`src/rtl/pll_drp_ctrl_if.sv`:
```
// pll_drp_ctrl_if: request/response bus between a register-bank master and
// the PLL DRP reconfiguration controller.
//   req_*  : single read or masked-write request (valid/ready handshake)
//   rsp_*  : one-cycle completion pulse with read/written data and error flag
interface pll_drp_ctrl_if;
  logic        req_valid;
  logic        req_ready;
  logic        req_we;
  logic        req_last;
  logic [4:0]  req_addr;
  logic [15:0] req_data;
  logic [15:0] req_mask;
  logic        rsp_valid;
  logic [15:0] rsp_data;
  logic        rsp_err;

  modport master (
    output req_valid, req_we, req_last, req_addr, req_data, req_mask,
    input  req_ready, rsp_valid, rsp_data, rsp_err
  );

  modport slave (
    input  req_valid, req_we, req_last, req_addr, req_data, req_mask,
    output req_ready, rsp_valid, rsp_data, rsp_err
  );
endinterface

```
`src/rtl/pll_drp_ctrl.sv`:
```
// pll_drp_ctrl: sequences PLL_ADV DRP read / read-modify-write cycles.
// A write burst holds the PLL in reset; the last write of the burst releases
// it after RST_HOLD cycles and waits for (synchronized) lock before completing.
// Ports:
//   sys_clk, sys_rst      : clock (not from the PLL being retuned), sync high reset
//   bus (slave)           : request / response bus
//   busy                  : FSM not idle or PLL held in reset
//   drp_daddr/di/den/dwe  : registered DRP drive
//   drp_do, drp_drdy      : DRP return
//   pll_rst, pll_locked   : PLL reset out, asynchronous lock in
module pll_drp_ctrl #(
  parameter int LOCK_TIMEOUT = 65535,
  parameter int RST_HOLD     = 4,     // must be >= 2
  parameter int DRDY_TIMEOUT = 63
) (
  input  logic        sys_clk,
  input  logic        sys_rst,
  pll_drp_ctrl_if.slave bus,
  output logic        busy,
  output logic [4:0]  drp_daddr,
  output logic [15:0] drp_di,
  output logic        drp_den,
  output logic        drp_dwe,
  input  logic [15:0] drp_do,
  input  logic        drp_drdy,
  output logic        pll_rst,
  input  logic        pll_locked
);

  localparam int CNT_W = $clog2(LOCK_TIMEOUT + 1);

  localparam logic [2:0] S_IDLE     = 3'd0;
  localparam logic [2:0] S_RD       = 3'd1;
  localparam logic [2:0] S_MOD      = 3'd2;
  localparam logic [2:0] S_WR       = 3'd3;
  localparam logic [2:0] S_HOLD     = 3'd4;
  localparam logic [2:0] S_LOCKWAIT = 3'd5;
  localparam logic [2:0] S_RESP     = 3'd6;

  logic [2:0]       state_q, state_d;
  logic             we_q, we_d;
  logic             last_q, last_d;
  logic [4:0]       addr_q, addr_d;
  logic [15:0]      data_q, data_d;
  logic [15:0]      mask_q, mask_d;
  logic [15:0]      val_q, val_d;      // old value, then value written
  logic             err_q, err_d;
  logic             prst_q, prst_d;
  logic             den_q, den_d;
  logic             dwe_q, dwe_d;
  logic [15:0]      di_q, di_d;
  logic [CNT_W-1:0] cnt_q, cnt_d;
  logic             lk_s1_q, lk_s2_q;
  logic [15:0]      wr_val;

  assign wr_val = (val_q & mask_q) | (data_q & ~mask_q);

  always_comb begin
    state_d = state_q;
    we_d    = we_q;
    last_d  = last_q;
    addr_d  = addr_q;
    data_d  = data_q;
    mask_d  = mask_q;
    val_d   = val_q;
    err_d   = err_q;
    prst_d  = prst_q;
    den_d   = 1'b0;
    dwe_d   = 1'b0;
    di_d    = di_q;
    cnt_d   = cnt_q + 1'b1;
    case (state_q)
      S_IDLE: begin
        cnt_d = '0;
        if (bus.req_valid) begin
          we_d    = bus.req_we;
          last_d  = bus.req_last;
          addr_d  = bus.req_addr;
          data_d  = bus.req_data;
          mask_d  = bus.req_mask;
          err_d   = 1'b0;
          den_d   = 1'b1;
          // a read mid-burst must leave pll_rst untouched
          if (bus.req_we) prst_d = 1'b1;
          state_d = S_RD;
        end
      end
      S_RD: begin
        if (drp_drdy) begin
          val_d   = drp_do;
          state_d = we_q ? S_MOD : S_RESP;
        end else if (cnt_q == CNT_W'(DRDY_TIMEOUT - 1)) begin
          err_d   = 1'b1;
          prst_d  = 1'b0;
          state_d = S_RESP;
        end
      end
      S_MOD: begin
        val_d   = wr_val;
        di_d    = wr_val;
        den_d   = 1'b1;
        dwe_d   = 1'b1;
        cnt_d   = '0;
        state_d = S_WR;
      end
      S_WR: begin
        if (drp_drdy) begin
          cnt_d   = '0;
          state_d = last_q ? S_HOLD : S_RESP;
        end else if (cnt_q == CNT_W'(DRDY_TIMEOUT - 1)) begin
          err_d   = 1'b1;
          prst_d  = 1'b0;
          state_d = S_RESP;
        end
      end
      S_HOLD: begin
        // the DRDY cycle counts as the first hold cycle, so pll_rst drops
        // exactly RST_HOLD cycles after the write DRDY
        if (cnt_q == CNT_W'(RST_HOLD - 2)) begin
          prst_d  = 1'b0;
          cnt_d   = '0;
          state_d = S_LOCKWAIT;
        end
      end
      S_LOCKWAIT: begin
        if (lk_s2_q) begin
          state_d = S_RESP;
        end else if (cnt_q == CNT_W'(LOCK_TIMEOUT - 1)) begin
          err_d   = 1'b1;
          state_d = S_RESP;
        end
      end
      S_RESP: begin
        state_d = S_IDLE;
      end
      default: state_d = S_IDLE;
    endcase
  end

  always_ff @(posedge sys_clk) begin
    if (sys_rst) begin
      state_q <= S_IDLE;
      we_q    <= 1'b0;
      last_q  <= 1'b0;
      addr_q  <= '0;
      data_q  <= '0;
      mask_q  <= '0;
      val_q   <= '0;
      err_q   <= 1'b0;
      prst_q  <= 1'b0;
      den_q   <= 1'b0;
      dwe_q   <= 1'b0;
      di_q    <= '0;
      cnt_q   <= '0;
      lk_s1_q <= 1'b0;
      lk_s2_q <= 1'b0;
    end else begin
      state_q <= state_d;
      we_q    <= we_d;
      last_q  <= last_d;
      addr_q  <= addr_d;
      data_q  <= data_d;
      mask_q  <= mask_d;
      val_q   <= val_d;
      err_q   <= err_d;
      prst_q  <= prst_d;
      den_q   <= den_d;
      dwe_q   <= dwe_d;
      di_q    <= di_d;
      cnt_q   <= cnt_d;
      lk_s1_q <= pll_locked;
      lk_s2_q <= lk_s1_q;
    end
  end

  assign bus.req_ready = (state_q == S_IDLE);
  assign bus.rsp_valid = (state_q == S_RESP);
  assign bus.rsp_data  = val_q;
  assign bus.rsp_err   = err_q;
  assign busy          = (state_q != S_IDLE) || prst_q;
  assign drp_daddr     = addr_q;
  assign drp_di        = di_q;
  assign drp_den       = den_q;
  assign drp_dwe       = dwe_q;
  assign pll_rst       = prst_q;

endmodule

```
`src/flat_wrapper.sv`:
```
// flat-port wrapper written by rule: the top's interface ports become plain ports
module pll_drp_ctrl_flat 
#(
  parameter int LOCK_TIMEOUT = 65535,
  parameter int RST_HOLD     = 4,                    
  parameter int DRDY_TIMEOUT = 63
)
  (sys_clk, sys_rst, busy, drp_daddr, drp_di, drp_den, drp_dwe, drp_do, drp_drdy, pll_rst, pll_locked, bus_req_valid, bus_req_we, bus_req_last, bus_req_addr, bus_req_data, bus_req_mask, bus_req_ready, bus_rsp_valid, bus_rsp_data, bus_rsp_err);
  pll_drp_ctrl_if bus_i ();
  input  logic sys_clk;
  input  logic sys_rst;
  output logic busy;
  output logic [4:0] drp_daddr;
  output logic [15:0] drp_di;
  output logic drp_den;
  output logic drp_dwe;
  input  logic [15:0] drp_do;
  input  logic drp_drdy;
  output logic pll_rst;
  input  logic pll_locked;
  input wire logic [$bits(bus_i.req_valid)-1:0] bus_req_valid;
  input wire logic [$bits(bus_i.req_we)-1:0] bus_req_we;
  input wire logic [$bits(bus_i.req_last)-1:0] bus_req_last;
  input wire logic [$bits(bus_i.req_addr)-1:0] bus_req_addr;
  input wire logic [$bits(bus_i.req_data)-1:0] bus_req_data;
  input wire logic [$bits(bus_i.req_mask)-1:0] bus_req_mask;
  output wire logic [$bits(bus_i.req_ready)-1:0] bus_req_ready;
  output wire logic [$bits(bus_i.rsp_valid)-1:0] bus_rsp_valid;
  output wire logic [$bits(bus_i.rsp_data)-1:0] bus_rsp_data;
  output wire logic [$bits(bus_i.rsp_err)-1:0] bus_rsp_err;
  assign bus_i.req_valid = bus_req_valid;
  assign bus_i.req_we = bus_req_we;
  assign bus_i.req_last = bus_req_last;
  assign bus_i.req_addr = bus_req_addr;
  assign bus_i.req_data = bus_req_data;
  assign bus_i.req_mask = bus_req_mask;
  assign bus_req_ready = bus_i.req_ready;
  assign bus_rsp_valid = bus_i.rsp_valid;
  assign bus_rsp_data = bus_i.rsp_data;
  assign bus_rsp_err = bus_i.rsp_err;
  pll_drp_ctrl #(.LOCK_TIMEOUT(LOCK_TIMEOUT), .RST_HOLD(RST_HOLD), .DRDY_TIMEOUT(DRDY_TIMEOUT)) u_core (.sys_clk(sys_clk), .sys_rst(sys_rst), .bus(bus_i), .busy(busy), .drp_daddr(drp_daddr), .drp_di(drp_di), .drp_den(drp_den), .drp_dwe(drp_dwe), .drp_do(drp_do), .drp_drdy(drp_drdy), .pll_rst(pll_rst), .pll_locked(pll_locked));
endmodule
```
`config.mk`:
```
export PLATFORM = ihp-sg13g2
export DESIGN_NAME = pll_drp_ctrl_flat
export DESIGN_NICKNAME = d
export VERILOG_FILES = /design/src/rtl/pll_drp_ctrl_if.sv /design/src/rtl/pll_drp_ctrl.sv /design/src/flat_wrapper.sv
export SDC_FILE = /design/constraint.sdc
export NUM_CORES = 1
export LEC_CHECK = 0
export ABC_CLOCK_PERIOD_IN_PS = 1200
export BUFFER_PORTS_ARGS = -buffer_cell sg13g2_buf_2
export CAP_MARGIN = 20
export CORE_MARGIN = 24
export CORE_UTILIZATION = 50
export CTS_CLUSTER_DIAMETER = 50
export DETAILED_ROUTE_END_ITERATION = 8
export PLACE_DENSITY = 0.78
export REMOVE_ABC_BUFFERS = 1
export SLEW_MARGIN = 20
export SYNTH_ARGS = -nofsm -noshare
export SYNTH_HDL_FRONTEND = slang
export SYNTH_SLANG_ARGS = --single-unit
```
`constraint.sdc`:
```
create_clock -name sys_clk -period 1.2 [get_ports sys_clk]
set_input_delay 0.3 -clock sys_clk [delete_from_list [all_inputs] [get_ports sys_clk]]
set_output_delay 0.3 -clock sys_clk [all_outputs]
set_load 0.01 [all_outputs]
```
==> metrics.yaml, run 1 <==
die_h_um: 180
grt_antenna_before_repair: 0
violations: "max-fanout violations, negative setup slack"
hold_depth: 2
max_stage_delay_ps: 190
cts.sinks: 96
r2r-start: "u_core.cnt_q[1]$_SDFF_PP0_"
grt_usage_pct: 7.81
p_leak_uw: 0.415
drive_above_1_share_pct: 21.6
critPathRequiredTime_ps: 900
placed_cell_area_sq_um: 10600
vdd_drop_max_mv: 10.8
drv_fanout: 1
critPathBufInv: 3
critPathTopFamily: "buffers and inverters"
boundaryPins: 104
antenna_left: 0
timing.rr.end: "u_core.state_q[1]$_SDFFE_PP0P_"
critPathKind: "reg2out"
clkLatencyLatePin_ps: 330
setup_violations: 2
hold_path.class: "in2reg"
layout_setup_ws_ps: -42.4
cts-buffers-inserted: 17
dpl.hpwl_um: 15000
yosys_warnings: 1
drc: 0
rows: 34
netlist-cell-type-count: 31
outcome: "complete, but fails checks"
fin_crit_ps: 1240
min_from: "pll_locked"
firstDrtPassIters: 4
route.vias.total: 4224
cts_tree: "built"
power_uw: 7740
port_buffers: 103
grt_start_max_net_pins: 17
cts_hold_buf: 0
r2r_slack_ps: -10
htreeDepth: 4
p_per_area_nw_per_um2: 688
r2r_cells: 7
finalCritPeriodShare_pct: 104
overflow: 0
cp_common_cell: "buf_2"
finalClockSkew_ps: 4.02
seq_area_frac_synth_pct: 54.3
tapCellCount: 0
fin_area_sq_um: 11200
grt_pass1_wl_um: 28400
syn_area_sq_um: 8660
rsz0062_at_grt: "true"
chipWidth_um: 180
critPathMaxFanout: 4
maxSlewViolCount: 0
fin_util_pct: 66.5
endpoint_kind: "primary output"
clockBufferDepth: 2
max_freq_mhz: 805
clk_pin_slew_worst_paths_ps: 30
initial_utilization_pct: 51.2
yosys_register_bits: 96
gp_congestion: 0.524
finalNonFillerCells: 779
hold_violations: 0
vias_per_cell: 5.42
avgSynthCellArea_sq_um: 16.8
hold_end: "u_core.lk_s1_q$_SDFF_PP0_"
nNetsFinal: 841
clockRootBuffer: "buf_4"
numPlacedInstances: 750
cp_slowest_cell: "dfrbpq_2"
wl_per_cell_um: 23.9
arrival_ps: 940
crit_chain: "buf_8 -> nor3_2 -> buf_2 -> nand2b_1 -> buf_2"
drt_iter0_markers: 228
slew_headroom_pct: 91.2
area_growth_pct: 29.8
fin_setup_tns_ps: -47.7
die-area_sq_um: 32300
synthFlopType: "dfrbpq_1"
worst_pin_slew_ps: 221
max_cap_viol_count: 0
num_antenna_cells: 0
design.core.area_sq_um: 16900
first_global_vias: 4299
synthCells: 515
cp-start-kind: "register"
routed_wirelength_um: 18700
==> worst reg2reg max path: cells and delay by family (launching register included) <==
kind                   cells  stage delay [ps]
and+or+nand+nor            4              500
buffers and inverters      2              230
DFF                        1              230
AOI/OAI and AO/OA          1              110
==> cells in the final DEF (no fill, tap or decap), drive strengths merged, types with 8 or more instances in the layout <==
cell	Yosys	final
o21ai	22	22
a21o	16	16
buf	38	207
nand3	8	8
a221oi	18	18
xor2	10	10
mux2	17	17
dfrbpq	96	96
nor2b	9	9
tiehi	1	96
nor3	19	19
a21oi	48	48
or3	14	14
nand2	90	90
inv	19	19
nor2	55	55
==> state kept, by name, indices dropped and copies added (netlist names) <==
signal and cells:
u_core.pll_rst 1, u_core.drp_daddr 5, u_core.state_q 3, u_core.we_q 1, u_core.drp_den 1, u_core.cnt_q 16, u_core.mask_q 16, u_core.last_q 1
u_core.lk_s2_q 1, u_core.bus.rsp_err 1, u_core.drp_dwe 1, u_core.lk_s1_q 1, u_core.bus.rsp_data 16, u_core.data_q 16, u_core.drp_di 16
==> through the flow <==
stage	setup slack [ps]	hold slack [ps]
floorplan	-653	243
global placement	19.2	249
detailed placement	-42.3	254
CTS	-44.5	108
global route	-107	88.3
finish	-42.4	119
==> power breakdown <==
part	internal, uW	switching (uW)
combinational	553	596
clock	1000	764
sequential	4690	132
==> synth_stat cells (all sizes together) (3+ instances only) <==
cell type	instances	area (sq um)
o21ai	22	200
a221oi	18	261
nand4	5	54.4
mux2	17	308
or3	14	178
a21oi	48	435
nor4	5	76.2
dfrbpq	96	4700
nand3	8	72.6
or2	4	36.3
nor3	19	187
xnor2	5	72.6
inv	19	103
nand3b	3	38.1
nand2b	5	45.4
a21o	16	203
buf	38	308
xor2	10	145
and2	4	36.3
nand2	90	653
nor2b	9	85.3
nor2	55	399
==> cell families (layout without fill, tap and decap cells) <==
family	after synthesis	count (layout)	synth area share [%]
AOI/OAI and AO/OA	106	106	12.9
xor gates and xnor gates	15	15	2.51
buffers and inverters	57	226	4.76
DFF	96	96	54.3
muxes	17	17	3.56
other	1	96	0.0838
and+or+nand+nor	223	223	21.8
==> how the worst max path moves through the flow <==
stage                                               from                              endpoint  slack [ps]  cells past startpoint
after floorplan           u_core.state_q[1]$_SDFFE_PP0P_   u_core.bus.rsp_data[0]$_SDFFE_PP0P_        -650                      4
after global placement                          drp_drdy   u_core.bus.rsp_data[7]$_SDFFE_PP0P_          20                      7
after detailed placement                        drp_drdy  u_core.bus.rsp_data[12]$_SDFFE_PP0P_         -40                      7
after CTS                 u_core.state_q[0]$_SDFFE_PP0P_                                  busy         -40                      5
after global routing      u_core.state_q[1]$_SDFFE_PP0P_                                  busy        -110                      5
final                     u_core.state_q[1]$_SDFFE_PP0P_                                  busy         -40                      5
==> layout make-up <==
cell class / instances / area (sq um)
clock buffer: 17 / 392
sequential: 96 / 4710
inverter: 19 / 103
timing repair buffer: 190 / 1780
tie: 96 / 697
multi-input combinational: 361 / 3560
fill: 844 / 5660
==> what timing repair did <==
item,4_1_cts,5_1_grt
setup buffers,4,8
gates resized for setup,13,23
endpoints found under the setup margin,6,67
gates cloned,0,0
pin swaps,2,11
==> per-layer routing <==
| metal | global-route usage [%] | routed length, um |
|---|---|---|
| Metal2 | 20.9 | 10500 |
| Metal3 | 11.4 | 7680 |
| Metal4 | 0.114 | 447 |
| Metal5 | 0 | 0 |
Power figures use the tool's default switching activity.
==> inputs of run 2 (changes only) <==
--- a/config.mk
+++ b/config.mk
@@ -5,6 +5,7 @@
 export SDC_FILE = /design/constraint.sdc
 export NUM_CORES = 1
 export LEC_CHECK = 0
+export ABC_AREA = 1
 export ABC_CLOCK_PERIOD_IN_PS = 1200
 export BUFFER_PORTS_ARGS = -buffer_cell sg13g2_buf_2
 export CAP_MARGIN = 20
==> metrics.yaml, run 2 <==
outcome: "complete, but fails checks"
violations: "max-fanout violations"
overflow: 0  # unchanged
die_h_um: 177  # -1.4%
area_growth_pct: 31.3
clockBufferDepth: 2  # unchanged
critPathKind: "reg2out"
synth_area_leaders: "dfrbpq_1, a21oi_1, o21ai_1"
crit_chain: "nor2_2 -> nand2_2 -> inv_4 -> nand2b_1 -> buf_2"
synth_top_area_share_pct: 56.4  # +2.1 points
p_comb_share_pct: 16.3  # +1.4 points
drive_above_1_share_pct: 24.3  # +2.7 points
synthFlopType: "dfrbpq_1"
maxSlewViolCount: 0  # unchanged
die-area_sq_um: 31400  # -2.7%
chipWidth_um: 177  # -1.4%
final_cell_mix: "buf_2, a21oi_1, tiehi, dfrbpq_1, inv_1"
design.core.area_sq_um: 16100  # -4.7%
boundaryPins: 104  # unchanged
routed_wirelength_um: 17600  # -5.8%
rows: 33  # -2.9%
synth_common_cells: "a21oi_1, dfrbpq_1, inv_1"
layout_commonest_cell: "buf_2"
power.internal_uw: 6420  # +2.8%
hold_ws_ps: 111  # -8.70 ps
avgSynthCellArea_sq_um: 15.5  # -8.0%
endpoint_kind: "primary output"
port_buffers: 103  # unchanged
antenna_left: 0  # unchanged
initial_utilization_pct: 51.8  # +0.53 points
arrival_ps: 880  # -60 ps
cts_tree: "built"
max_cap_viol_count: 0  # unchanged
clockRootBuffer: "buf_4"
finalNonFillerCells: 802  # +3.0%
cts.sinks: 96  # unchanged
synthCells: 539  # +4.7%
gp_congestion: 0.566  # +8.0%
max_stage_delay_ps: 200  # about the same
num_antenna_cells: 0  # unchanged
seqPwrFrac_pct: 62.0  # -0.3 points
place_ws_ps: -41.4  # +0.887 ps
htreeDepth: 4  # unchanged
synth_most_common_cell: "a21oi_1"
fin_crit_ps: 1180  # -66.8 ps
netlist-cell-type-count: 26  # -16%
route.vias.total: 4155  # -1.6%
first_global_vias: 4201  # -2.3%
placed_cell_area_sq_um: 10300  # -3.1%
finalCritPeriodShare_pct: 98.0  # -5.6 points
seq_area_frac_synth_pct: 56.4  # +2.1 points
dpl.hpwl_um: 14200  # -5.0%
max_freq_mhz: 851  # +5.7%
power_switching_uw: 1640  # +9.6%
rsz0062_at_grt: "true"
hold_path.class: "in2reg"
nNetsFinal: 864  # +2.7%
drv_fanout: 1  # unchanged
p_per_area_nw_per_um2: 736  # +7.0%
hold_violations: 0  # unchanged
cp-start-kind: "register"
grt_antenna_before_repair: 0  # unchanged
grt_usage_pct: 7.70  # -0.11 points
synth_top_area_cell: "dfrbpq_1"
cts-buffers-inserted: 17  # unchanged
finalClockSkew_ps: 4.21  # +0.196 ps
worst_pin_slew_ps: 234  # +12.8 ps
slew_headroom_pct: 90.7  # -0.51 points
wl_per_cell_um: 21.9  # -8.5%
vdd_drop_max_mv: 23.6  # +120%
drc: 0  # unchanged
critPathBufInv: 2  # -1
critPathRequiredTime_ps: 900  # about the same
critPathMaxFanout: 4  # unchanged
clkLatencyLatePin_ps: 340  # about the same
fin_area_sq_um: 10900  # -2.7%
fillers: 789  # -6.5%
clk_pin_slew_worst_paths_ps: 30  # about the same
syn_area_sq_um: 8340  # -3.7%
cp_slowest_cell: "dfrbpq_2"
grt_start_max_net_pins: 17  # unchanged
numPlacedInstances: 767  # +2.3%
tapCellCount: 0  # unchanged
firstDrtPassIters: 4  # unchanged
drt_iter0_markers: 218  # -4.4%
critPathTopFamily: "simple AND/OR/NAND/NOR gates"
pwr-share-clk_pct: 21.8  # -1.1 points
vias_per_cell: 5.18  # -4.5%
yosys_register_bits: 96  # unchanged
p_sw_share_pct: 20.3  # +1.0 points
setup_violations: 0  # -2
grt_pass1_wl_um: 27300  # -4.0%
yosys_warnings: 1  # unchanged
p_leak_uw: 0.385  # -7.1%
layout_setup_ws_ps: 24.5  # +66.8 ps
## run 2: logic make-up after synthesis
family	Yosys count	synth area share [%]
other	1	0.0871
flip-flops	96	56.4
AO/OA/AOI/OAI	176	19.4
XOR/XNOR	2	0.348
AND/OR/NAND/NOR	157	15.1
buffers and inverters	107	8.66
## run 2: worst reg2reg max path, delay by kind of cell (launching register included)
kind	cells	stage delay [ps]
flops	1	200
simple gates	3	360
compound gates	2	170
buf+inv	3	300
## run 2: power groups by stage
stage	Sequential, uW	Combinational (uW)	Clock, uW
finish	4990	1310	1760
global route	5020	1460	1930
CTS	4990	1220	1800
detailed placement	5040	1210	0
global placement	5020	1170	0
floorplan	5020	566	0
## run 2: metal layers
| metal | share of wire (%) | wire length (um) | GRT usage, % |
|---|---|---|---|
| Metal2 | 57 | 9970 | 20.4 |
| Metal3 | 40 | 7110 | 11.4 |
| Metal5 | 0 | 0 | 0 |
| Metal4 | 2.8 | 493 | 0.0723 |
## run 2: area by class of cell
cell class	count	area, sq um	area share (%)
repair buffers	182	1730	15.8
multi-input cells	335	2980	27.2
flip-flops and latches	96	4720	43.1
inverters	76	425	3.88
clock buffers	17	392	3.58
tie cells	96	697	6.37
## run 2: final timing paths
path | to | start | depth (start not counted) | slack [ps]
worst max-delay path | busy | u_core.state_q[1]$_SDFFE_PP0P_ | 5 | 20
worst min-delay path | u_core.lk_s1_q$_SDFF_PP0_ | pll_locked | 2 | 110
worst max register to register | u_core.data_q[7]$_SDFFE_PP0P_ | u_core.state_q[1]$_SDFFE_PP0P_ | 8 | 60
worst min register to register | u_core.lk_s2_q$_SDFF_PP0_ | u_core.lk_s1_q$_SDFF_PP0_ | 1 | 270
## run 2: through the flow
step                TNS [ps]  total power (uW)  utilization [%]
CTS                        0              8020             66.5
floorplan             -38310              5590                -
detailed placement      -143              6250             63.9
global placement           0              6190             63.9
finish                     0              8060             68.0
global route            -142              8410             68.0
## run 2: what timing repair did
| action | CTS | global route |
|---|---|---|
| hold buffers | 0 | 0 |
| gates cloned | 0 | 0 |
| setup buffers | 1 | 17 |
| resized for setup | 7 | 27 |
| pin swaps | 1 | 11 |
| setup endpoints to repair | 9 | 50 |
==> inputs of run 3 (changes only) <==
--- a/config.mk
+++ b/config.mk
@@ -13,7 +13,7 @@
 export CORE_UTILIZATION = 50
 export CTS_CLUSTER_DIAMETER = 50
 export DETAILED_ROUTE_END_ITERATION = 8
-export PLACE_DENSITY = 0.78
+export PLACE_DENSITY = 0.83
 export REMOVE_ABC_BUFFERS = 1
 export SLEW_MARGIN = 20
 export SYNTH_ARGS = -nofsm -noshare
==> metrics.yaml, run 3 (synthesis results as in run 2) <==
drv_fanout: 1  # unchanged
setup_violations: 1  # +1
drive_above_1_share_pct: 22.9  # -1.4 points
nNetsFinal: 866  # +0.23%
finalClockSkew_ps: 4.65  # +0.432 ps
fin_util_pct: 67.5  # -0.42 points
gp_congestion: 0.560  # -1.0%
cts-buffers-inserted: 17  # unchanged
grt_antenna_before_repair: 0  # unchanged
cts.sinks: 96  # unchanged
port_buffers: 103  # unchanged
slew_headroom_pct: 88.2  # -2.5 points
finalCritPeriodShare_pct: 100  # +2.1 points
hold_path.class: "in2reg"
critPathKind: "reg2reg"
htreeDepth: 4  # unchanged
critPathMaxFanout: 4  # unchanged
fin_setup_tns_ps: -0.267  # -0.267 ps
violations: "max-fanout violations, negative setup slack"
grt_start_max_net_pins: 17  # unchanged
r2r_slack_ps: -0.3  # -60 ps
drt_iter0_markers: 252  # +16%
area_growth_pct: 30.5
p_leak_uw: 0.386  # +0.31%
multi_input_area_sq_um: 2970  # -0.30%
hold_violations: 0  # unchanged
layout_setup_ws_ps: -0.267  # -24.8 ps
route.vias.total: 4366  # +5.1%
cp-start-kind: "register"
hold_ws_ps: 117  # +6.46 ps
initial_utilization_pct: 51.8  # unchanged
fin_crit_ps: 1200  # +24.8 ps
num_antenna_cells: 0  # unchanged
outcome: "complete, but fails checks"
cts_tree: "built"
clockBufferDepth: 2  # unchanged
critPathRequiredTime_ps: 1420  # +520 ps
final_cell_mix: "buf_2, a21oi_1, tiehi, dfrbpq_1, inv_1"
dpl.hpwl_um: 14400  # +1.1%
design.core.area_sq_um: 16100  # unchanged
vias_per_cell: 5.43  # +4.8%
max_cap_viol_count: 0  # unchanged
clockRootBuffer: "buf_4"
layout_commonest_cell: "buf_2"
die-area_sq_um: 31400  # unchanged
chipWidth_um: 177  # unchanged
rsz0062_at_grt: "true"
antenna_left: 0  # unchanged
first_global_vias: 4360  # +3.8%
grt_usage_pct: 7.75  # +0.047 points
placed_cell_area_sq_um: 10200  # -0.74%
max_freq_mhz: 833  # -2.1%
wl_per_cell_um: 23.0  # +4.9%
rows: 33  # unchanged
fin_area_sq_um: 10900  # -0.61%
endpoint_kind: "register"
routed_wirelength_um: 18500  # +5.2%
grt_pass1_wl_um: 27900  # +2.2%
boundaryPins: 104  # unchanged
arrival_ps: 1420  # +540 ps
cts_hold_buf: 0  # unchanged
tapCellCount: 0  # unchanged
clk_pin_slew_worst_paths_ps: 40  # about the same
p_per_area_nw_per_um2: 740  # +0.44%
vdd_drop_max_mv: 9.53  # -60%
firstDrtPassIters: 4  # unchanged
power_uw: 8050  # -0.18%
drc: 0  # unchanged
fillers: 798  # +1.1%
overflow: 0  # unchanged
die_h_um: 177  # unchanged
ff_latch_area_sq_um: 4720  # about the same
maxSlewViolCount: 0  # unchanged
worst_pin_slew_ps: 295  # +61.9 ps
clkLatencyLatePin_ps: 340  # about the same
[run 3: changes by cell type in the layout (fill, tap and decap cells not counted), moves of 2 or more]
cell and delta:
buf_4 -3, inv_2 -2, buf_8 -3, buf_1 +11
buf_2 -3
[run 3: cell type report]
type,count,area share [%]
clock buffer,17,3.60
inverter,76,3.92
multi-input combinational,335,27.3
sequential,96,43.4
tie,96,6.41
timing repair buffer,184,15.4
[run 3: worst max-delay path, cell delays in order (launching register included)]
cell	delay, ps
dfrbpq_2	210
buf_8	90
nand2_2	60
buf_1	80
buf_1	70
buf_1	70
buf_1	60
buf_1	60
buf_1	70
buf_1	80
nand2_1	40
nand2_1	50
a21oi_1	90
nor2_1	50
[run 3: final timing paths]
check                                       from                              to  cells past startpoint
setup / recovery  u_core.state_q[2]$_SDFFE_PP0P_  u_core.state_q[0]$_SDFFE_PP0P_                     13
hold / removal                        pll_locked       u_core.lk_s1_q$_SDFF_PP0_                      2
setup reg to reg  u_core.state_q[2]$_SDFFE_PP0P_  u_core.state_q[0]$_SDFFE_PP0P_                     13
hold reg to reg        u_core.lk_s1_q$_SDFF_PP0_       u_core.lk_s2_q$_SDFF_PP0_                      1
[run 3: where the power goes]
part           switching [uW]  internal, uW  total (uW)
Combinational             746           532        1280
Sequential                162          4840        5000
Clock                     762          1010        1770
Total                    1670          6370        8050
[run 3: timing repair]
action | 4_1_cts | 5_1_grt
setup endpoints to repair | 15 | 65
setup buffers | 1 | 21
resized for setup | 6 | 25
pin swaps | 0 | 9
[run 3: stage by stage]
step | setup WS [ps] | cells
global route | -76.4 | 804
finish | -0.267 | 804
global placement | 22.0 | 765
detailed placement | -21.7 | 765
CTS | -5.65 | 783
floorplan | -790 | 603
[run 3: metal layers]
metal | wire length, um | part of all wire, % | vias up | GRT usage (%)
Metal4 | 803 | 4.3 | 2 | 0
Metal5 | 3 | 0.016 | - | 0
Metal3 | 7590 | 41 | 158 | 11.7
Metal2 | 10100 | 55 | 1935 | 20.3
Metal1 | - | - | 2271 | -
